This run uses the ASAP7 PDK with modified .lib files. The gates' delay, capacitance and power values were changed, so the results differ from those of the original ASAP7. The other PDK files (.lef, .gds, wire RC) are unchanged.

### config.mk
export PLATFORM = asap7
export DESIGN_NAME = mc_ctrl_flat
export DESIGN_NICKNAME = d
export VERILOG_FILES = /design/src/rtl/mc_ctrl_pkg.sv /design/src/rtl/mc_ctrl_if.sv /design/src/rtl/mc_ctrl_dec.sv /design/src/rtl/mc_ctrl.sv /design/src/flat_wrapper.sv
export SDC_FILE = /design/constraint.sdc
export NUM_CORES = 1
export LEC_CHECK = 0
export BUFFER_PORTS_ARGS = -buffer_cell BUFx4_ASAP7_75t_R
export CAP_MARGIN = 20
export CORE_UTILIZATION = 45
export CORNER = TC
export DETAILED_ROUTE_END_ITERATION = 7
export PLACE_DENSITY_LB_ADDON = 0.12
export SLEW_MARGIN = 20
export SYNTH_ARGS = -nofsm -noshare
export SYNTH_HDL_FRONTEND = slang
export SYNTH_HIERARCHICAL = 1
export SYNTH_MINIMUM_KEEP_SIZE = 0
export SYNTH_SLANG_ARGS = --single-unit
export TC_NLDM_LIB_FILES = /design/modified/asap7sc7p5t_AO_RVT_TT_nldm_211120.lib /design/modified/asap7sc7p5t_INVBUF_RVT_TT_nldm_220122.lib /design/modified/asap7sc7p5t_OA_RVT_TT_nldm_211120.lib /design/modified/asap7sc7p5t_SIMPLE_RVT_TT_nldm_211120.lib /design/modified/asap7sc7p5t_SEQ_RVT_TT_nldm_220123.lib
### constraint.sdc
# times in ps, capacitances in fF
create_clock -name clk -period 206 [get_ports clk]
set_clock_uncertainty 15 [all_clocks]
set_input_delay 0 -clock clk [delete_from_list [all_inputs] [get_ports clk]]
set_output_delay 0 -clock clk [all_outputs]
set_load 1 [all_outputs]
### src/rtl/mc_ctrl_pkg.sv
// rtl/mc_ctrl_pkg.sv - shared encodings, control bundle and per-state control lookup for mc_ctrl
package mc_ctrl_pkg;

  typedef enum logic [2:0] {
    S_IDLE   = 3'd0,
    S_FETCH  = 3'd1,
    S_DECODE = 3'd2,
    S_EXEC   = 3'd3,
    S_MEM    = 3'd4,
    S_WB     = 3'd5,
    S_HALT   = 3'd6
  } state_t;

  localparam logic [5:0] OP_RTYPE = 6'h00;
  localparam logic [5:0] OP_J     = 6'h02;
  localparam logic [5:0] OP_JAL   = 6'h03;
  localparam logic [5:0] OP_BEQ   = 6'h04;
  localparam logic [5:0] OP_ORI   = 6'h0D;
  localparam logic [5:0] OP_LUI   = 6'h0F;
  localparam logic [5:0] OP_LW    = 6'h23;
  localparam logic [5:0] OP_SW    = 6'h2B;

  localparam logic [5:0] FN_SLL  = 6'h00;
  localparam logic [5:0] FN_JR   = 6'h08;
  localparam logic [5:0] FN_ADDU = 6'h21;
  localparam logic [5:0] FN_SUBU = 6'h23;

  localparam logic [2:0] ALU_ADD   = 3'd0;
  localparam logic [2:0] ALU_SUB   = 3'd1;
  localparam logic [2:0] ALU_OR    = 3'd3;
  localparam logic [2:0] ALU_SHIFT = 3'd6;

  localparam logic [1:0] PC_PLUS4  = 2'd0;
  localparam logic [1:0] PC_BRANCH = 2'd1;
  localparam logic [1:0] PC_JUMP   = 2'd2;
  localparam logic [1:0] PC_RS     = 2'd3;

  localparam logic [1:0] DST_RT = 2'd0;
  localparam logic [1:0] DST_RD = 2'd1;
  localparam logic [1:0] DST_RA = 2'd2;

  localparam logic [1:0] WD_ALU  = 2'd0;
  localparam logic [1:0] WD_MEM  = 2'd1;
  localparam logic [1:0] WD_LINK = 2'd2;

  typedef enum logic [3:0] {
    CLS_NOP, CLS_ADDU, CLS_SUBU, CLS_SLL, CLS_JR, CLS_ORI,
    CLS_LUI, CLS_LW, CLS_SW, CLS_BEQ, CLS_J, CLS_JAL
  } cls_t;

  // pc/ir enables are split into arm bits that get qualified by mem_ready or zero downstream
  typedef struct packed {
    logic       mem_req;
    logic       mem_we;
    logic       iord;
    logic       ir_we_rdy;
    logic       pc_we_u;
    logic       pc_we_rdy;
    logic       pc_we_z;
    logic [1:0] pc_src;
    logic       reg_we;
    logic [1:0] reg_dst;
    logic [1:0] wd_sel;
    logic       alu_src_b;
    logic       ext_op;
    logic [2:0] alu_op;
  } ctl_t;

  function automatic state_t exec_next(cls_t c);
    case (c)
      CLS_LW, CLS_SW:                                 return S_MEM;
      CLS_ADDU, CLS_SUBU, CLS_SLL, CLS_ORI, CLS_LUI:  return S_WB;
      default:                                        return S_FETCH;
    endcase
  endfunction

  function automatic ctl_t state_ctl(state_t s, cls_t c);
    ctl_t k;
    k = '0;
    case (s)
      S_FETCH: begin
        k.mem_req   = 1'b1;
        k.ir_we_rdy = 1'b1;
        k.pc_we_rdy = 1'b1;
        k.pc_src    = PC_PLUS4;
      end
      S_EXEC: begin
        case (c)
          CLS_ADDU: k.alu_op = ALU_ADD;
          CLS_SUBU: k.alu_op = ALU_SUB;
          CLS_SLL:  k.alu_op = ALU_SHIFT;
          CLS_ORI:  begin k.alu_src_b = 1'b1; k.alu_op = ALU_OR;    end
          CLS_LUI:  begin k.alu_src_b = 1'b1; k.alu_op = ALU_SHIFT; end
          CLS_LW, CLS_SW: begin
            k.alu_src_b = 1'b1;
            k.ext_op    = 1'b1;
            k.alu_op    = ALU_ADD;
          end
          CLS_BEQ: begin
            k.alu_op  = ALU_SUB;
            k.ext_op  = 1'b1;
            k.pc_we_z = 1'b1;
            k.pc_src  = PC_BRANCH;
          end
          CLS_J:   begin k.pc_we_u = 1'b1; k.pc_src = PC_JUMP; end
          CLS_JAL: begin
            k.pc_we_u = 1'b1;
            k.pc_src  = PC_JUMP;
            k.reg_we  = 1'b1;
            k.reg_dst = DST_RA;
            k.wd_sel  = WD_LINK;
          end
          CLS_JR:  begin k.pc_we_u = 1'b1; k.pc_src = PC_RS; end
          default: k = '0;
        endcase
      end
      S_MEM: begin
        k.mem_req = 1'b1;
        k.iord    = 1'b1;
        k.mem_we  = (c == CLS_SW);
      end
      S_WB: begin
        k.reg_we  = 1'b1;
        k.reg_dst = (c == CLS_ADDU || c == CLS_SUBU || c == CLS_SLL) ? DST_RD : DST_RT;
        k.wd_sel  = (c == CLS_LW) ? WD_MEM : WD_ALU;
      end
      default: k = '0;
    endcase
    return k;
  endfunction

endpackage

### src/rtl/mc_ctrl_if.sv
// rtl/mc_ctrl_if.sv - shared instruction/data memory port handshake between mc_ctrl and memory
interface mc_ctrl_if;
  logic mem_req;
  logic mem_we;
  logic iord;
  logic mem_ready;

  modport master (output mem_req, output mem_we, output iord, input mem_ready);
  modport slave  (input mem_req, input mem_we, input iord, output mem_ready);
endinterface

### src/rtl/mc_ctrl_dec.sv
// rtl/mc_ctrl_dec.sv - combinational op/funct to instruction class and illegal flag
module mc_ctrl_dec
  import mc_ctrl_pkg::*;
(
  input  logic [5:0] op,
  input  logic [5:0] funct,
  output cls_t       cls,
  output logic       illegal
);

  always_comb begin
    cls     = CLS_NOP;
    illegal = 1'b0;
    case (op)
      OP_RTYPE: begin
        case (funct)
          FN_ADDU: cls = CLS_ADDU;
          FN_SUBU: cls = CLS_SUBU;
          FN_SLL:  cls = CLS_SLL;
          FN_JR:   cls = CLS_JR;
          default: illegal = 1'b1;
        endcase
      end
      OP_ORI:  cls = CLS_ORI;
      OP_LUI:  cls = CLS_LUI;
      OP_LW:   cls = CLS_LW;
      OP_SW:   cls = CLS_SW;
      OP_BEQ:  cls = CLS_BEQ;
      OP_J:    cls = CLS_J;
      OP_JAL:  cls = CLS_JAL;
      default: illegal = 1'b1;
    endcase
  end

endmodule

### src/rtl/mc_ctrl.sv
// rtl/mc_ctrl.sv - multi-cycle MIPS-subset control FSM; MC_CTRL_ILLEGAL_TRAP_EN makes illegal ops halt with err
module mc_ctrl
  import mc_ctrl_pkg::*;
#(
  parameter int ALUOP_W     = 4,
  parameter int MEM_TIMEOUT = 0
) (
  input  logic               clk,
  input  logic               rst_n,
  mc_ctrl_if.master          mem,
  input  logic [5:0]         op,
  input  logic [5:0]         funct,
  input  logic               zero,
  output logic               ir_we,
  output logic               pc_we,
  output logic [1:0]         pc_src,
  output logic               reg_we,
  output logic [1:0]         reg_dst,
  output logic [1:0]         wd_sel,
  output logic               alu_src_b,
  output logic               ext_op,
  output logic [ALUOP_W-1:0] alu_op,
  output logic               err,
  output logic [2:0]         state_o
);

  localparam int CNT_W = (MEM_TIMEOUT > 1) ? $clog2(MEM_TIMEOUT) : 1;

  state_t           state;
  cls_t             cls_q;
  ctl_t             ctl_q;
  logic [CNT_W-1:0] cnt;
  cls_t             dec_cls;
  logic             dec_illegal;
  logic             timeout;

  mc_ctrl_dec u_dec (
    .op      (op),
    .funct   (funct),
    .cls     (dec_cls),
    .illegal (dec_illegal)
  );

  assign timeout = (MEM_TIMEOUT > 0) && !mem.mem_ready && (cnt == CNT_W'(MEM_TIMEOUT - 1));

  // ctl_q is always loaded with the controls of the state being entered
  always_ff @(posedge clk or negedge rst_n) begin
    if (!rst_n) begin
      state <= S_IDLE;
      cls_q <= CLS_NOP;
      ctl_q <= '0;
      cnt   <= '0;
      err   <= 1'b0;
    end else begin
      case (state)
        S_IDLE: begin
          state <= S_FETCH;
          ctl_q <= state_ctl(S_FETCH, cls_q);
        end
        S_FETCH, S_MEM: begin
          if (mem.mem_ready) begin
            cnt <= '0;
            if (state == S_FETCH) begin
              state <= S_DECODE;
              ctl_q <= '0;
            end else if (cls_q == CLS_LW) begin
              state <= S_WB;
              ctl_q <= state_ctl(S_WB, cls_q);
            end else begin
              state <= S_FETCH;
              ctl_q <= state_ctl(S_FETCH, cls_q);
            end
          end else if (timeout) begin
            state <= S_HALT;
            ctl_q <= '0;
            cnt   <= '0;
            err   <= 1'b1;
          end else begin
            cnt <= cnt + 1'b1;
          end
        end
        S_DECODE: begin
          cls_q <= dec_cls;
          if (dec_illegal) begin
`ifdef MC_CTRL_ILLEGAL_TRAP_EN
            state <= S_HALT;
            ctl_q <= '0;
            err   <= 1'b1;
`else
            state <= S_FETCH;
            ctl_q <= state_ctl(S_FETCH, dec_cls);
`endif
          end else begin
            state <= S_EXEC;
            ctl_q <= state_ctl(S_EXEC, dec_cls);
          end
        end
        S_EXEC: begin
          state <= exec_next(cls_q);
          ctl_q <= state_ctl(exec_next(cls_q), cls_q);
        end
        S_WB: begin
          state <= S_FETCH;
          ctl_q <= state_ctl(S_FETCH, cls_q);
        end
        default: begin
          state <= S_HALT;
          ctl_q <= '0;
        end
      endcase
    end
  end

  assign mem.mem_req = ctl_q.mem_req;
  assign mem.mem_we  = ctl_q.mem_we;
  assign mem.iord    = ctl_q.iord;
  assign ir_we       = ctl_q.ir_we_rdy & mem.mem_ready;
  assign pc_we       = ctl_q.pc_we_u | (ctl_q.pc_we_rdy & mem.mem_ready) | (ctl_q.pc_we_z & zero);
  // an untaken branch presents the sequential select rather than the branch target
  assign pc_src      = (ctl_q.pc_we_z && !zero) ? PC_PLUS4 : ctl_q.pc_src;
  assign reg_we      = ctl_q.reg_we;
  assign reg_dst     = ctl_q.reg_dst;
  assign wd_sel      = ctl_q.wd_sel;
  assign alu_src_b   = ctl_q.alu_src_b;
  assign ext_op      = ctl_q.ext_op;
  assign alu_op      = ALUOP_W'(ctl_q.alu_op);
  assign state_o     = state;

endmodule
### src/flat_wrapper.sv
// flat-port wrapper written by rule: the top's interface ports become plain ports
module mc_ctrl_flat import mc_ctrl_pkg::*;
#(
  parameter int ALUOP_W     = 4,
  parameter int MEM_TIMEOUT = 0
)
  (clk, rst_n, op, funct, zero, ir_we, pc_we, pc_src, reg_we, reg_dst, wd_sel, alu_src_b, ext_op, alu_op, err, state_o, mem_mem_req, mem_mem_we, mem_iord, mem_mem_ready);
  mc_ctrl_if mem_i ();
  input  logic clk;
  input  logic rst_n;
  input  logic [5:0] op;
  input  logic [5:0] funct;
  input  logic zero;
  output logic ir_we;
  output logic pc_we;
  output logic [1:0] pc_src;
  output logic reg_we;
  output logic [1:0] reg_dst;
  output logic [1:0] wd_sel;
  output logic alu_src_b;
  output logic ext_op;
  output logic [ALUOP_W-1:0] alu_op;
  output logic err;
  output logic [2:0] state_o;
  output wire logic [$bits(mem_i.mem_req)-1:0] mem_mem_req;
  output wire logic [$bits(mem_i.mem_we)-1:0] mem_mem_we;
  output wire logic [$bits(mem_i.iord)-1:0] mem_iord;
  input wire logic [$bits(mem_i.mem_ready)-1:0] mem_mem_ready;
  assign mem_mem_req = mem_i.mem_req;
  assign mem_mem_we = mem_i.mem_we;
  assign mem_iord = mem_i.iord;
  assign mem_i.mem_ready = mem_mem_ready;
  mc_ctrl #(.ALUOP_W(ALUOP_W), .MEM_TIMEOUT(MEM_TIMEOUT)) u_core (.clk(clk), .rst_n(rst_n), .mem(mem_i), .op(op), .funct(funct), .zero(zero), .ir_we(ir_we), .pc_we(pc_we), .pc_src(pc_src), .reg_we(reg_we), .reg_dst(reg_dst), .wd_sel(wd_sel), .alu_src_b(alu_src_b), .ext_op(ext_op), .alu_op(alu_op), .err(err), .state_o(state_o));
endmodule
### asap7_excerpts/config.mk
# Some lines of asap7/config.mk
# A value set with ?= is a default, which the design's own settings replace.
export DONT_USE_CELLS          = *x1p*_ASAP7* *xp*_ASAP7*
export DONT_USE_CELLS          += SDF* ICG*
export IO_PLACER_H             ?= M4
export IO_PLACER_V             ?= M5
export MIN_ROUTING_LAYER       ?= M2
export MIN_CLK_ROUTING_LAYER   ?= M4
export MAX_ROUTING_LAYER       ?= M7
### asap7_excerpts/tech.lef
# Some lines of asap7/lef/asap7_tech_1x_201209.lef
LAYER M2
  TYPE ROUTING ;
  DIRECTION HORIZONTAL ;
  WIDTH 0.018 ;
  PITCH 0.045 0.036 ;
END M2
LAYER M3
  TYPE ROUTING ;
  DIRECTION VERTICAL ;
  PITCH 0.036 ;
  WIDTH 0.018 ;
END M3
LAYER M4
  TYPE ROUTING ;
  DIRECTION HORIZONTAL ;
  PITCH 0.048 ;
  WIDTH 0.024 ;
END M4
LAYER M5
  TYPE ROUTING ;
  DIRECTION VERTICAL ;
  PITCH 0.048 ;
  WIDTH 0.024 ;
END M5
LAYER M6
  TYPE ROUTING ;
  DIRECTION HORIZONTAL ;
  PITCH 0.064 ;
  WIDTH 0.032 ;
END M6
LAYER M7
  TYPE ROUTING ;
  DIRECTION VERTICAL ;
  PITCH 0.064 ;
  WIDTH 0.032 ;
  TYPE ROUTING ;
  DIRECTION VERTICAL ;
END M7
# Some lines of asap7/lef/asap7sc7p5t_28_R_1x_220121a.lef
SITE asap7sc7p5t
  CLASS CORE ;
  SIZE 0.054 BY 0.270 ;
END asap7sc7p5t
### asap7_excerpts/setRC.tcl
# Some lines of asap7/setRC.tcl
# Resistance in kohm and capacitance in fF, per um of wire. Final timing uses extracted values instead.
set_layer_rc -layer M2 -resistance 4.62311E-02 -capacitance 1.84542E-01
set_layer_rc -layer M3 -resistance 3.63251E-02 -capacitance 1.53955E-01
set_layer_rc -layer M4 -resistance 2.03083E-02 -capacitance 1.89434E-01
set_layer_rc -layer M5 -resistance 1.93005E-02 -capacitance 1.71593E-01
set_layer_rc -layer M6 -resistance 1.18619E-02 -capacitance 1.76146E-01
set_layer_rc -layer M7 -resistance 1.25311E-02 -capacitance 1.47030E-01
set_wire_rc -signal -resistance 3.23151E-02 -capacitance 1.73323E-01
set_wire_rc -clock -resistance 5.13971E-02 -capacitance 1.44549E-01
### asap7_excerpts/modified/cells.lib
/* Modified .lib (not the original ASAP7 values) */
/* Excerpt of the modified library that the flow read. It holds, for a selection of cell families,
   the type with the most total area after synthesis of the first run. It also covers part of the
   worst setup path after synthesis of the first run. Delay tables are given for some arcs of that
   path, cut to the rows and columns near its slews and loads. Of an arc's conditions, only those
   that set its delay on the path are kept. Further tables are examples, with their first few index
   points only. Units and nominal conditions, the same in each file, are given once. Other cells,
   attributes and tables are omitted. */
/* /design/modified/asap7sc7p5t_AO_RVT_TT_nldm_211120.lib (modified) */
library (asap7sc7p5t_AO_RVT_TT_nldm_211120) {
  delay_model : table_lookup;
  capacitive_load_unit (1,ff);
  leakage_power_unit : "1pW";
  time_unit : "1ps";
  voltage_unit : "1V";
  input_threshold_pct_fall : 50;
  input_threshold_pct_rise : 50;
  nom_voltage : 0.7;
  output_threshold_pct_fall : 50;
  output_threshold_pct_rise : 50;
  slew_lower_threshold_pct_fall : 10;
  slew_lower_threshold_pct_rise : 10;
  slew_upper_threshold_pct_fall : 90;
  slew_upper_threshold_pct_rise : 90;
  lu_table_template (delay_template_7x7_x1) {
    variable_1 : input_net_transition;
    variable_2 : total_output_net_capacitance;
  }
  cell (AO21x1_ASAP7_75t_R) {
    area : 0.08748;
    leakage_power () {
      value : 336.092;
    }
    pin (Y) {
      direction : output;
      function : "(A1 * A2) + (B)";
      timing () {
        related_pin : "A1";
        timing_sense : positive_unate;
        timing_type : combinational;
        cell_rise (delay_template_7x7_x1) {
          index_1 ("5, 10");
          index_2 ("0.72, 1.44, 2.88");
          values ( \
            "11.4434, 13.6894, 17.7707", \
            "12.2038, 14.4487, 18.5263" \
          );
        }
      }
    }
    pin (A1) {
      direction : input;
      capacitance : 0.500422;
    }
    pin (A2) {
      direction : input;
      capacitance : 0.513018;
    }
    pin (B) {
      direction : input;
      capacitance : 0.513663;
    }
  }
}
/* /design/modified/asap7sc7p5t_INVBUF_RVT_TT_nldm_220122.lib (modified) */
library (asap7sc7p5t_INVBUF_RVT_TT_nldm_211120) {
  lu_table_template (delay_template_7x7_x1) {
    variable_1 : input_net_transition;
    variable_2 : total_output_net_capacitance;
  }
  power_lut_template (power_template_7x7_x1) {
    variable_1 : input_transition_time;
    variable_2 : total_output_net_capacitance;
  }
  cell (BUFx12f_ASAP7_75t_R) {
    area : 0.26244;
    pin (Y) {
      direction : output;
      function : "A";
      timing () {
        related_pin : "A";
        timing_sense : positive_unate;
        timing_type : combinational;
        cell_rise (delay_template_7x7_x1) {
          index_1 ("20, 40");
          index_2 ("5.76, 11.52");
          values ( \
            "12.3183, 13.8882", \
            "15.2878, 16.8985" \
          );
        }
      }
    }
    pin (A) {
      direction : input;
      capacitance : 2.22574;
    }
  }
  cell (BUFx2_ASAP7_75t_R) {
    area : 0.0729;
    leakage_power () {
      value : 294.68;
    }
    pin (Y) {
      direction : output;
      function : "A";
      internal_power () {
        related_pin : "A";
        rise_power (power_template_7x7_x1) {
          index_1 ("5, 10, 20");
          index_2 ("1.44, 2.88, 5.76");
          values ( \
            "0.119917, 0.125652, 0.13083", \
            "0.117402, 0.122661, 0.128525", \
            "0.112167, 0.115524, 0.119289" \
          );
        }
      }
    }
    pin (A) {
      direction : input;
      capacitance : 0.507565;
    }
  }
  cell (INVx1_ASAP7_75t_R) {
    area : 0.04374;
    leakage_power () {
      value : 80.8309;
    }
    pin (Y) {
      direction : output;
      function : "!A";
      internal_power () {
        related_pin : "A";
        rise_power (power_template_7x7_x1) {
          index_1 ("5, 10");
          index_2 ("0.72, 1.44, 2.88");
          values ( \
            "0.150754, 0.154699, 0.157363", \
            "0.144134, 0.147855, 0.148995" \
          );
        }
      }
    }
    pin (A) {
      direction : input;
      capacitance : 0.440149;
    }
  }
  cell (INVx3_ASAP7_75t_R) {
    area : 0.0729;
    pin (Y) {
      direction : output;
      function : "!A";
      timing () {
        related_pin : "A";
        timing_sense : negative_unate;
        timing_type : combinational;
        cell_rise (delay_template_7x7_x1) {
          index_1 ("10, 20");
          index_2 ("1.44, 2.88");
          values ( \
            "6.31335, 8.16378", \
            "8.38194, 10.8474" \
          );
        }
      }
    }
    pin (A) {
      direction : input;
      capacitance : 1.25447;
    }
  }
  cell (INVx8_ASAP7_75t_R) {
    area : 0.1458;
    pin (Y) {
      direction : output;
      function : "!A";
      timing () {
        related_pin : "A";
        timing_sense : negative_unate;
        timing_type : combinational;
        cell_fall (delay_template_7x7_x1) {
          index_1 ("5, 10");
          index_2 ("5.76, 11.52");
          values ( \
            "5.1817, 7.27721", \
            "6.56826, 8.79539" \
          );
        }
      }
    }
    pin (A) {
      direction : input;
      capacitance : 3.2735;
    }
  }
}
/* /design/modified/asap7sc7p5t_OA_RVT_TT_nldm_211120.lib (modified) */
library (asap7sc7p5t_OA_RVT_TT_nldm_211120) {
  lu_table_template (delay_template_7x7_x1) {
    variable_1 : input_net_transition;
    variable_2 : total_output_net_capacitance;
  }
  cell (OA211x2_ASAP7_75t_R) {
    area : 0.11664;
    pin (Y) {
      direction : output;
      function : "(A1 * B * C) + (A2 * B * C)";
      timing () {
        related_pin : "B";
        timing_sense : positive_unate;
        timing_type : combinational;
        when : "(A1 * A2 * C)";
        cell_fall (delay_template_7x7_x1) {
          index_1 ("10, 20");
          index_2 ("1.44, 2.88");
          values ( \
            "28.7316, 31.8849", \
            "31.3059, 34.444" \
          );
        }
      }
    }
    pin (A1) {
      direction : input;
      capacitance : 0.47833;
    }
    pin (A2) {
      direction : input;
      capacitance : 0.50657;
    }
    pin (B) {
      direction : input;
      capacitance : 0.385936;
    }
    pin (C) {
      direction : input;
      capacitance : 0.396365;
    }
  }
  cell (OAI22x1_ASAP7_75t_R) {
    area : 0.1458;
    leakage_power () {
      value : 355.407;
    }
    pin (Y) {
      direction : output;
      function : "(!A1 * !A2) + (!B1 * !B2)";
    }
    pin (A1) {
      direction : input;
      capacitance : 1.04886;
    }
    pin (A2) {
      direction : input;
      capacitance : 1.18404;
    }
    pin (B1) {
      direction : input;
      capacitance : 0.959173;
    }
    pin (B2) {
      direction : input;
      capacitance : 1.09935;
    }
  }
}
/* /design/modified/asap7sc7p5t_SIMPLE_RVT_TT_nldm_211120.lib (modified) */
library (asap7sc7p5t_SIMPLE_RVT_TT_nldm_211120) {
  lu_table_template (delay_template_7x7_x1) {
    variable_1 : input_net_transition;
    variable_2 : total_output_net_capacitance;
  }
  cell (AND3x1_ASAP7_75t_R) {
    area : 0.08748;
    leakage_power () {
      value : 154.163;
    }
    pin (Y) {
      direction : output;
      function : "(A * B * C)";
      timing () {
        related_pin : "A";
        timing_sense : positive_unate;
        timing_type : combinational;
        cell_rise (delay_template_7x7_x1) {
          index_1 ("5, 10, 20");
          index_2 ("0.72, 1.44");
          values ( \
            "12.7039, 14.8976", \
            "13.4554, 15.6766", \
            "15.1178, 17.2751" \
          );
        }
      }
    }
    pin (A) {
      direction : input;
      capacitance : 0.566165;
    }
    pin (B) {
      direction : input;
      capacitance : 0.530894;
    }
    pin (C) {
      direction : input;
      capacitance : 0.530198;
    }
  }
  cell (NAND2x1_ASAP7_75t_R) {
    area : 0.08748;
    leakage_power () {
      value : 145.977;
    }
    pin (Y) {
      direction : output;
      function : "(!A) + (!B)";
      timing () {
        related_pin : "A";
        timing_sense : negative_unate;
        timing_type : combinational;
        cell_rise (delay_template_7x7_x1) {
          index_1 ("5, 10");
          index_2 ("0.72, 1.44, 2.88");
          values ( \
            "9.75447, 12.5408, 17.9754", \
            "11.3669, 14.2448, 19.6612" \
          );
        }
      }
    }
    pin (A) {
      direction : input;
      capacitance : 0.930772;
    }
    pin (B) {
      direction : input;
      capacitance : 0.930911;
    }
  }
  cell (NOR2x1_ASAP7_75t_R) {
    area : 0.08748;
    leakage_power () {
      value : 155.919;
    }
    pin (Y) {
      direction : output;
      function : "(!A * !B)";
      timing () {
        related_pin : "A";
        timing_sense : negative_unate;
        timing_type : combinational;
        cell_rise (delay_template_7x7_x1) {
          index_1 ("5, 10");
          index_2 ("0.72, 1.44, 2.88");
          values ( \
            "6.55228, 8.53302, 12.4351", \
            "7.6138, 9.61018, 13.5326" \
          );
        }
      }
    }
    pin (A) {
      direction : input;
      capacitance : 0.901224;
    }
    pin (B) {
      direction : input;
      capacitance : 0.915462;
    }
  }
  cell (OR3x1_ASAP7_75t_R) {
    area : 0.08748;
    leakage_power () {
      value : 270.675;
    }
    pin (Y) {
      direction : output;
      function : "(A) + (B) + (C)";
    }
    pin (A) {
      direction : input;
      capacitance : 0.520528;
    }
    pin (B) {
      direction : input;
      capacitance : 0.486695;
    }
    pin (C) {
      direction : input;
      capacitance : 0.486946;
    }
  }
  cell (OR4x1_ASAP7_75t_R) {
    area : 0.10206;
    pin (Y) {
      direction : output;
      function : "(A) + (B) + (C) + (D)";
      timing () {
        related_pin : "B";
        timing_sense : positive_unate;
        timing_type : combinational;
        cell_fall (delay_template_7x7_x1) {
          index_1 ("5, 10");
          index_2 ("1.44, 2.88");
          values ( \
            "20.3553, 23.8598", \
            "20.9, 24.3954" \
          );
        }
      }
      timing () {
        related_pin : "C";
        timing_sense : positive_unate;
        timing_type : combinational;
        cell_fall (delay_template_7x7_x1) {
          index_1 ("5, 10, 20, 40");
          index_2 ("0.72, 1.44, 2.88");
          values ( \
            "19.0657, 21.2196, 24.7261", \
            "19.6217, 21.7792, 25.2808", \
            "20.6932, 22.8587, 26.3508", \
            "22.7381, 24.8966, 28.3831" \
          );
        }
      }
    }
    pin (A) {
      direction : input;
      capacitance : 0.524634;
    }
    pin (B) {
      direction : input;
      capacitance : 0.485632;
    }
    pin (C) {
      direction : input;
      capacitance : 0.482044;
    }
    pin (D) {
      direction : input;
      capacitance : 0.499164;
    }
  }
  cell (TIEHIx1_ASAP7_75t_R) {
    area : 0.04374;
    leakage_power () {
      value : 1.5783;
    }
    pin (H) {
      direction : output;
      function : "1";
    }
  }
  cell (XNOR2x1_ASAP7_75t_R) {
    area : 0.17496;
    leakage_power () {
      value : 336.905;
    }
    pin (Y) {
      direction : output;
      function : "(A * B) + (!A * !B)";
      timing () {
        related_pin : "A";
        timing_sense : positive_unate;
        timing_type : combinational;
        when : "B";
        cell_rise (delay_template_7x7_x1) {
          index_1 ("5, 10, 20");
          index_2 ("0.72, 1.44");
          values ( \
            "16.9637, 18.876", \
            "18.227, 20.0553", \
            "20.982, 22.8011" \
          );
        }
      }
    }
    pin (A) {
      direction : input;
      capacitance : 1.20045;
    }
    pin (B) {
      direction : input;
      capacitance : 1.19792;
    }
  }
}
/* /design/modified/asap7sc7p5t_SEQ_RVT_TT_nldm_220123.lib (modified) */
library (asap7sc7p5t_SEQ_RVT_TT_nldm_220123) {
  lu_table_template (delay_template_7x7) {
    variable_1 : input_net_transition;
    variable_2 : total_output_net_capacitance;
  }
  power_lut_template (passive_power_template_7x1) {
    variable_1 : input_transition_time;
  }
  cell (DFFASRHQNx1_ASAP7_75t_R) {
    area : 0.37908;
    leakage_power () {
      value : 770.442;
    }
    pin (QN) {
      direction : output;
      function : "IQN";
      timing () {
        related_pin : "CLK";
        timing_sense : non_unate;
        timing_type : rising_edge;
        cell_rise (delay_template_7x7) {
          index_1 ("5, 10");
          index_2 ("2.88, 5.76, 11.52");
          values ( \
            "57.2014, 69.6157, 90.9806", \
            "58.7228, 71.1378, 92.503" \
          );
        }
      }
    }
    pin (CLK) {
      direction : input;
      capacitance : 0.342545;
      internal_power () {
        when : "(!D * !RESETN * !SETN * !QN)";
        rise_power (passive_power_template_7x1) {
          index_1 ("5, 10, 20");
          values ( \
            "0.245653, 0.242979, 0.23849" \
          );
        }
      }
    }
    pin (D) {
      direction : input;
      capacitance : 0.415642;
    }
    pin (RESETN) {
      direction : input;
      capacitance : 0.547445;
    }
    pin (SETN) {
      direction : input;
      capacitance : 0.798793;
    }
    ff (IQN,IQNN) {
      clear : "!SETN";
      clocked_on : "CLK";
      next_state : "!D";
      preset : "!RESETN";
    }
  }
}
(results with the modified .lib)
* The excerpt's cells in the synthesized netlist of the first run
Cells by type:
- DFFASRHQNx1 | number 23, area 8.719 sq um
- BUFx2 | number 19, area 1.385 sq um
- INVx1 | number 27, area 1.181 sq um
- AO21x1 | number 11, area 0.962 sq um
- NOR2x1 | number 11, area 0.962 sq um
- OR3x1 | number 11, area 0.962 sq um
- NAND2x1 | number 10, area 0.875 sq um
- OAI22x1 | number 6, area 0.875 sq um
- AND3x1 | number 9, area 0.787 sq um
- OA211x2 | number 5, area 0.583 sq um
- OR4x1 | number 3, area 0.306 sq um
- BUFx12f | number 1, area 0.262 sq um
- XNOR2x1 | number 1, area 0.175 sq um
- INVx3 | number 2, area 0.146 sq um
- INVx8 | number 1, area 0.146 sq um
- TIEHIx1 | number 1, area 0.044 sq um
- other types (23) | number 56, area 6.284 sq um
- all cells | number 197, area 24.655 sq um

* Cell delays on the worst setup path before layout of the first run
OpenSTA, ideal clock, no wires.
Start of the path: path kind reg-to-reg, launch clock arrival 0.0 ps
Arc by arc:
- DFFASRHQNx1 | timing arc CLK -> QN, transitions rise -> rise, slew at the input 0.0 ps, load capacitance 3.40 fF, cell delay 57.9 ps
- BUFx12f | timing arc A -> Y, transitions rise -> rise, slew at the input 38.4 ps, load capacitance 8.97 fF, cell delay 15.9 ps
- INVx8 | timing arc A -> Y, transitions rise -> fall, slew at the input 7.8 ps, load capacitance 3.36 fF, cell delay 5.1 ps
- OR4x1 | timing arc B -> Y, transitions fall -> fall, slew at the input 4.6 ps, load capacitance 2.65 fF, cell delay 23.3 ps
- OR4x1 | timing arc C -> Y, transitions fall -> fall, slew at the input 14.5 ps, load capacitance 1.61 fF, cell delay 22.7 ps
- OA211x2 | timing arc B -> Y, transitions fall -> fall, slew at the input 10.8 ps, load capacitance 1.25 fF, cell delay 28.5 ps
- INVx3 | timing arc A -> Y, transitions fall -> rise, slew at the input 11.7 ps, load capacitance 0.42 fF, cell delay 5.3 ps
At the end point: arrival 158.6 ps, data required time 175.1 ps, path slack 16.4 ps

(results with the modified .lib)
==> results of run 1 <==
final timing paths:
| check | from | endpoint | cells past startpoint |
|---|---|---|---|
| setup / recovery | u_core/state_o[2] | u_core/ctl_q[10] | 6 |
| hold / removal | funct[3] | u_core/alu_op[0] | 5 |
| setup reg to reg | u_core/state_o[2] | u_core/ctl_q[10] | 6 |
| hold reg to reg | u_core/ctl_q[15] | u_core/ctl_q[15] | 1 |
| max in group asynchronous | rst_n | u_core/ctl_q[15] | 8 |
| min in group asynchronous | rst_n | u_core/state_o[2] | 7 |
power by group through the flow:
stage / clock network [mW] / logic [mW] / registers, mW
after CTS: 0.0527 / 0.252 / 0.140
after global routing: 0.0554 / 0.267 / 0.141
after floorplan: 0 / 0.196 / 0.143
final: 0.0509 / 0.252 / 0.140
after global placement: 0 / 0.247 / 0.142
after detailed placement: 0 / 0.247 / 0.142
registers in the layout (all words and copies together), names as in the netlist:
name                flops
u_core/reg_dst          2
u_core/wd_sel           1
u_core/reg_we           1
u_core/alu_op           3
u_core/mem.iord         1
u_core/ctl_q            4
u_core/ext_op           1
u_core/state_o          3
u_core/alu_src_b        1
u_core/cls_q            4
u_core/mem.mem_req      1
u_core/mem.mem_we       1
worst register-to-register path: cells and delay by family, from the launching register on:
kind,cells,stage delay [ps]
simple gates,2,44
compound gates,1,29
flops,1,49
buf+inv,3,34
Yosys cell counts, types with 2 or more instances:
| library cell | count | area (sq um) |
|---|---|---|
| AND3x1 | 9 | 0.787 |
| BUFx3 | 2 | 0.175 |
| NAND2x1 | 10 | 0.875 |
| OA211x2 | 5 | 0.583 |
| OAI21x1 | 4 | 0.467 |
| AND4x1 | 2 | 0.204 |
| OR4x1 | 3 | 0.306 |
| OAI22x1 | 6 | 0.875 |
| INVx3 | 2 | 0.146 |
| OR2x2 | 2 | 0.175 |
| AO221x1 | 3 | 0.437 |
| AOI22x1 | 3 | 0.437 |
| OR3x1 | 11 | 0.962 |
| INVx1 | 27 | 1.18 |
| AOI21x1 | 2 | 0.233 |
| NOR2x1 | 11 | 0.962 |
| AND2x2 | 5 | 0.437 |
| INVx2 | 2 | 0.117 |
| BUFx2 | 19 | 1.39 |
| AO21x1 | 11 | 0.962 |
| BUFx6f | 2 | 0.292 |
| AND5x1 | 4 | 0.467 |
| DFFASRHQNx1 | 23 | 8.72 |
| AO32x1 | 6 | 0.700 |
| AND4x2 | 2 | 0.233 |
| OA21x2 | 8 | 0.816 |
cell type report:
| type | count | share of cell area |
|---|---|---|
| clock buffer | 4 | 0.0107 |
| tie | 25 | 0.0348 |
| inverter | 34 | 0.0571 |
| sequential | 23 | 0.278 |
| multi-input combinational | 114 | 0.380 |
| timing repair buffer | 64 | 0.189 |
| tap | 54 | 0.0501 |
per-layer routing:
layer,wire [um],global-route usage
M2,187,0.161
M4,45,0.0233
M3,214,0.132
M7,0,0
M6,0,0
M5,18,0.0219
kinds of logic (layout without fill, tap and decap cells):
kind of cell | count (synthesis) | in the layout | synth area share
buf+inv | 58 | 102 | 0.158
xor+xnor | 2 | 2 | 0.0136
compound gates | 50 | 50 | 0.235
flops | 23 | 23 | 0.354
other cells | 2 | 25 | 0.00355
simple gates | 62 | 62 | 0.236
repair_timing:
action,4_1_cts,5_1_grt
resized for setup,0,0
setup endpoints to repair,0,0
hold endpoints to repair,40,0
setup buffers,0,0
hold buffers,11,0
==> results.sh, run 1 <==
export IMPL_status="complete, no violations"
export IMPL_ys_flop_type="DFFASRHQNx1"
export IMPL_synthesis_area_sq_um=24.7
export IMPL_fin_ws_ps=20.3
export IMPL_path_cells="BUFx3 > INVx8 > OR4x1 > OR4x1 > OA211x2 > INVx3"
export IMPL_critPathTopFamily="flip-flops"
export IMPL_peakVddDrop_mv=3.34
export IMPL_min_path_type="input port to register"
export IMPL_track_usage=0.0692
export IMPL_fill_cells=318
export IMPL_cts_num_sinks=23
export IMPL_vias_per_cell=6.03
export IMPL_clockBufferDepth=2
export IMPL_port_buffers=35
export IMPL_first_global_vias=1799
export IMPL_gr_total_overflow=0
export IMPL_combPwrFrac=0.570
export IMPL_finalPower_uw=443
export IMPL_yosysWarnings=34
export IMPL_drive_above_1_share=0.383
export IMPL_cts_tree="done"
export IMPL_finalHoldViolCount=0
export IMPL_rsz0062_at_grt="false"
export IMPL_max_stage_delay_ps=49
export IMPL_drt_iter0_drc=26
export IMPL_critPathLaunchType="register"
export IMPL_final_common_cell="BUFx4"
export IMPL_multi_input_comb_area_sq_um=11.9
export IMPL_htreeDepth=1
export IMPL_post_route_min_period_ps=186
export IMPL_slew_violations=0
export IMPL_syn_to_final_growth_pct=27.4
export IMPL_mostFrequentLayoutCells="35 x BUFx4, 27 x INVx1, 23 x DFFASRHQNx1, 23 x TIEHIx1, 18 x BUFx3"
export IMPL_drv_cap=0
export IMPL_timing_fmax_mhz=5380
export IMPL_fin_crit_sh=0.902
export IMPL_route_detailed_drc=0
export IMPL_drtPass1Iterations=3
export IMPL_clkTransAtPathRegs_ps=22
export IMPL_cts_buffers=3
export IMPL_insertedDiodeCount=0
export IMPL_async_flop_share=1.00
export IMPL_ioPinCount=38
export IMPL_final_area_sq_um=31.4
export IMPL_place_gp_congestion=0.516
export IMPL_power_leakage_nw=59.2
export IMPL_pwr_share_clk=0.115
export IMPL_required_ps=204
export IMPL_dp_cells=303
export IMPL_yosysSeqAreaShare=0.354
export IMPL_cp_num_buf_inv=3
export IMPL_switching_share=0.429
export IMPL_dpl_cell_area_sq_um=30.3
export IMPL_critPathKind="register to register"
export IMPL_end_kind="register"
export IMPL_core_area_sq_um=53.5
export IMPL_instances_no_fill=318
export IMPL_wl_per_cell_um=1.47
export IMPL_die_x_um=9.40
export IMPL_clk_latency_ps=28
export IMPL_vias=1916
export IMPL_fin_setup_tns_ps=0
export IMPL_ant_nets=0
export IMPL_rows=27
export IMPL_grt_max_degree=22
export IMPL_syn_area_per_cell_sq_um=0.125
export IMPL_initial_core_util=0.461
export IMPL_yosysUniqueCellTypes=39
export IMPL_hold_ws_ps=1.84
export IMPL_pwr_share_seq=0.315
export IMPL_hpwlAfterDp_um=373
export IMPL_power_switching_uw=190
export IMPL_synth_seq_cells=23
export IMPL_preCtsSetupSlack_ps=2.63
export IMPL_tightest_slew_ps=51.6
export IMPL_die_area_sq_um=88.4
export IMPL_regArea_sq_um=8.72
export IMPL_path_common_cell="OR4x1"
export IMPL_grt_pass1_wl_um=799
export IMPL_cp_max_fo=11
export IMPL_nets=281
export IMPL_finalWirelength_um=466
export IMPL_utilization=0.587
export IMPL_finalSetupViolations=0
export IMPL_clockRootBuffer="BUFx2"
export IMPL_die_h_um=9.40
export IMPL_powerDensity_nw_per_um2=14100
export IMPL_synth_cells=197
export IMPL_intPower_uw=253
export IMPL_cp_arrival_ps=184
export IMPL_rrSetupSlack_ps=20
export IMPL_critPathSlowestCell="DFFASRHQNx1"
export IMPL_relSlewSlack=0.839
(Power assumes the default switching activity.)
==> run 2: changes to the inputs <==
--- a/config.mk
+++ b/config.mk
@@ -11,6 +11,8 @@
 export CORNER = TC
 export DETAILED_ROUTE_END_ITERATION = 7
 export PLACE_DENSITY_LB_ADDON = 0.12
+export RECOVER_POWER = 100
+export REMOVE_ABC_BUFFERS = 1
 export SLEW_MARGIN = 20
 export SYNTH_ARGS = -nofsm -noshare
 export SYNTH_HDL_FRONTEND = slang
(results with the modified .lib)
==> run 2 against run 1 <==
The run now ends with hold timing unresolved; design area down 1.4%; hold slack worse by 2.0 ps; setup slack worse by 9.5 ps; register-to-register slack worse by 9 ps; largest power group unchanged.
==> results.sh, run 2 (same netlist as run 1, synthesis figures left out) <==
export IMPL_status="finished, violations left"
export IMPL_violations="hold timing"
export IMPL_dpl_cell_area_sq_um=30.0
export IMPL_clockBufferDepth=2
export IMPL_end_kind="register"
export IMPL_reg2reg_depth=6
export IMPL_clockRootBuffer="BUFx2"
export IMPL_port_buffers=35
export IMPL_hold_ws_ps=-0.137
export IMPL_cts_resized=0
export IMPL_fin_ws_ps=10.8
export IMPL_switching_share=0.436
export IMPL_fin_crit_sh=0.948
export IMPL_nets=276
export IMPL_cp_max_fo=11
export IMPL_timing_fmax_mhz=5120
export IMPL_preCtsSetupSlack_ps=5.61
export IMPL_wl_m3_um=230
export IMPL_htreeDepth=1
export IMPL_critPathKind="register to register"
export IMPL_first_global_vias=1824
export IMPL_relSlewSlack=0.843
export IMPL_final_area_sq_um=31.0
export IMPL_finalHoldViolCount=2
export IMPL_track_usage=0.0693
export IMPL_combPwrFrac=0.574
export IMPL_critPathSlowestCell="DFFASRHQNx1"
export IMPL_mostFrequentLayoutCells="35 x BUFx4, 27 x INVx1, 23 x DFFASRHQNx1, 23 x TIEHIx1, 18 x BUFx2"
export IMPL_top_layer_used="M5"
export IMPL_path_common_cell="OR4x1"
export IMPL_rrSetupSlack_ps=11
export IMPL_utilization=0.578
export IMPL_critPathTopFamily="flip-flops"
export IMPL_required_ps=205
export IMPL_drv_cap=0
export IMPL_cts_buffers=3
export IMPL_route_detailed_drc=0
export IMPL_cts_num_sinks=23
export IMPL_wl_per_cell_um=1.48
export IMPL_grt_pass1_wl_um=803
export IMPL_clk_latency_ps=28
export IMPL_power_leakage_nw=57.5
export IMPL_wl_m4_um=35
export IMPL_die_area_sq_um=88.4
export IMPL_die_h_um=9.40
export IMPL_timing_rr_end="u_core/ctl_q[10]"
export IMPL_ioPinCount=38
export IMPL_vias=1900
export IMPL_place_gp_congestion=0.499
export IMPL_path_cells="BUFx2 > INVx8 > OR4x1 > OR4x1 > OA211x2 > INVx3"
export IMPL_tightest_slew_ps=50.3
export IMPL_reg_top3="u_core/cls_q: 4 flops, u_core/ctl_q: 4 flops"
export IMPL_drt_iter0_drc=26
export IMPL_drive_above_1_share=0.371
export IMPL_wirelength_m2_um=180
export IMPL_initial_core_util=0.461
export IMPL_hpwlAfterDp_um=375
export IMPL_cp_arrival_ps=194
export IMPL_insertedDiodeCount=0
export IMPL_rows=27
export IMPL_clkTransAtPathRegs_ps=22
export IMPL_vias_per_cell=6.07
export IMPL_final_common_cell="BUFx4"
export IMPL_power_switching_uw=191
export IMPL_drtPass1Iterations=3
export IMPL_r2r_start="u_core/state_o[2]"
export IMPL_pwr_share_seq=0.307
export IMPL_finalWirelength_um=464
export IMPL_max_stage_delay_ps=49
export IMPL_min_path_type="input port to async pin"
export IMPL_critPathLaunchType="register"
export IMPL_intPower_uw=247
export IMPL_cp_num_buf_inv=3
export IMPL_rsz0062_at_grt="false"
export IMPL_core_area_sq_um=53.5
export IMPL_finalSetupViolations=0
export IMPL_grt_max_degree=24
export IMPL_slew_violations=0
export IMPL_peakVddDrop_mv=4.36
export IMPL_pwr_share_clk=0.119
export IMPL_ant_nets=0
export IMPL_gr_total_overflow=0
export IMPL_fill_cells=318
export IMPL_syn_to_final_growth_pct=25.6
export IMPL_die_x_um=9.40
export IMPL_post_route_min_period_ps=195
export IMPL_powerDensity_nw_per_um2=14100
export IMPL_cts_tree="done"
## run 2: changes by cell type in the layout (fill, tap and decap cells not counted)
cell,before,now
BUFx2,14,18
BUFx3,18,8
BUFx6f,0,1
## run 2: timing repair
action | in CTS | in global routing
setup buffers | 0 | 0
endpoints found under the hold margin | 41 | 0
hold buffers | 10 | 0
## run 2: worst min-delay path: stages
cell,delay [ps]
BUFx2,8
BUFx2,9
BUFx2,9
BUFx4,12
BUFx2,9
BUFx2,25
## run 2: worst max-delay path by stage
stage | cells after the start | endpoint | start | slack (ps)
after floorplan | 4 | u_core/ctl_q[10] | u_core/state_o[2] | -4
final | 6 | u_core/ctl_q[10] | u_core/state_o[2] | 11
after global placement | 10 | u_core/alu_op[1] | op[5] | 7
after global routing | 6 | u_core/ctl_q[10] | u_core/state_o[2] | 8
after CTS | 6 | u_core/ctl_q[10] | u_core/state_o[2] | 18
after detailed placement | 10 | u_core/ctl_q[10] | op[5] | 6
## run 2: through the flow
step | hold WS (ps) | power [mW] | cells | TNS, ps
6_report | -0.137 | 0.437 | 313 | 0
3_5_place_dp | -15.0 | 0.388 | 299 | 0
4_1_cts | 0.521 | 0.442 | 313 | 0
2_1_floorplan | -33.6 | 0.316 | 196 | -4.14
3_3_place_gp | -15.2 | 0.387 | 299 | 0
5_1_grt | 0.756 | 0.457 | 313 | 0
## run 2: layout make-up
cell class | instances | area (sq um) | share of cell area
clock buffer | 4 | 0.335 | 0.0108
inverter | 34 | 1.79 | 0.0579
multi-input combinational | 114 | 11.9 | 0.386
sequential | 23 | 8.72 | 0.282
tap | 54 | 1.57 | 0.0508
tie | 25 | 1.09 | 0.0353
timing repair buffer | 59 | 5.51 | 0.178
## run 2: power groups by stage
stage | clock, mW | sequential (mW) | combinational (mW)
6_report | 0.0519 | 0.134 | 0.251
3_5_place_dp | 0 | 0.138 | 0.250
3_3_place_gp | 0 | 0.137 | 0.250
5_1_grt | 0.0554 | 0.136 | 0.266
2_1_floorplan | 0 | 0.159 | 0.157
4_1_cts | 0.0522 | 0.135 | 0.255
## run 2: layer usage
layer	GRT usage	up-vias
M5	0.0204	0
M2	0.151	1015
M4	0.0210	26
M1	-	763
M3	0.143	96
M7	0	-
M6	0	0
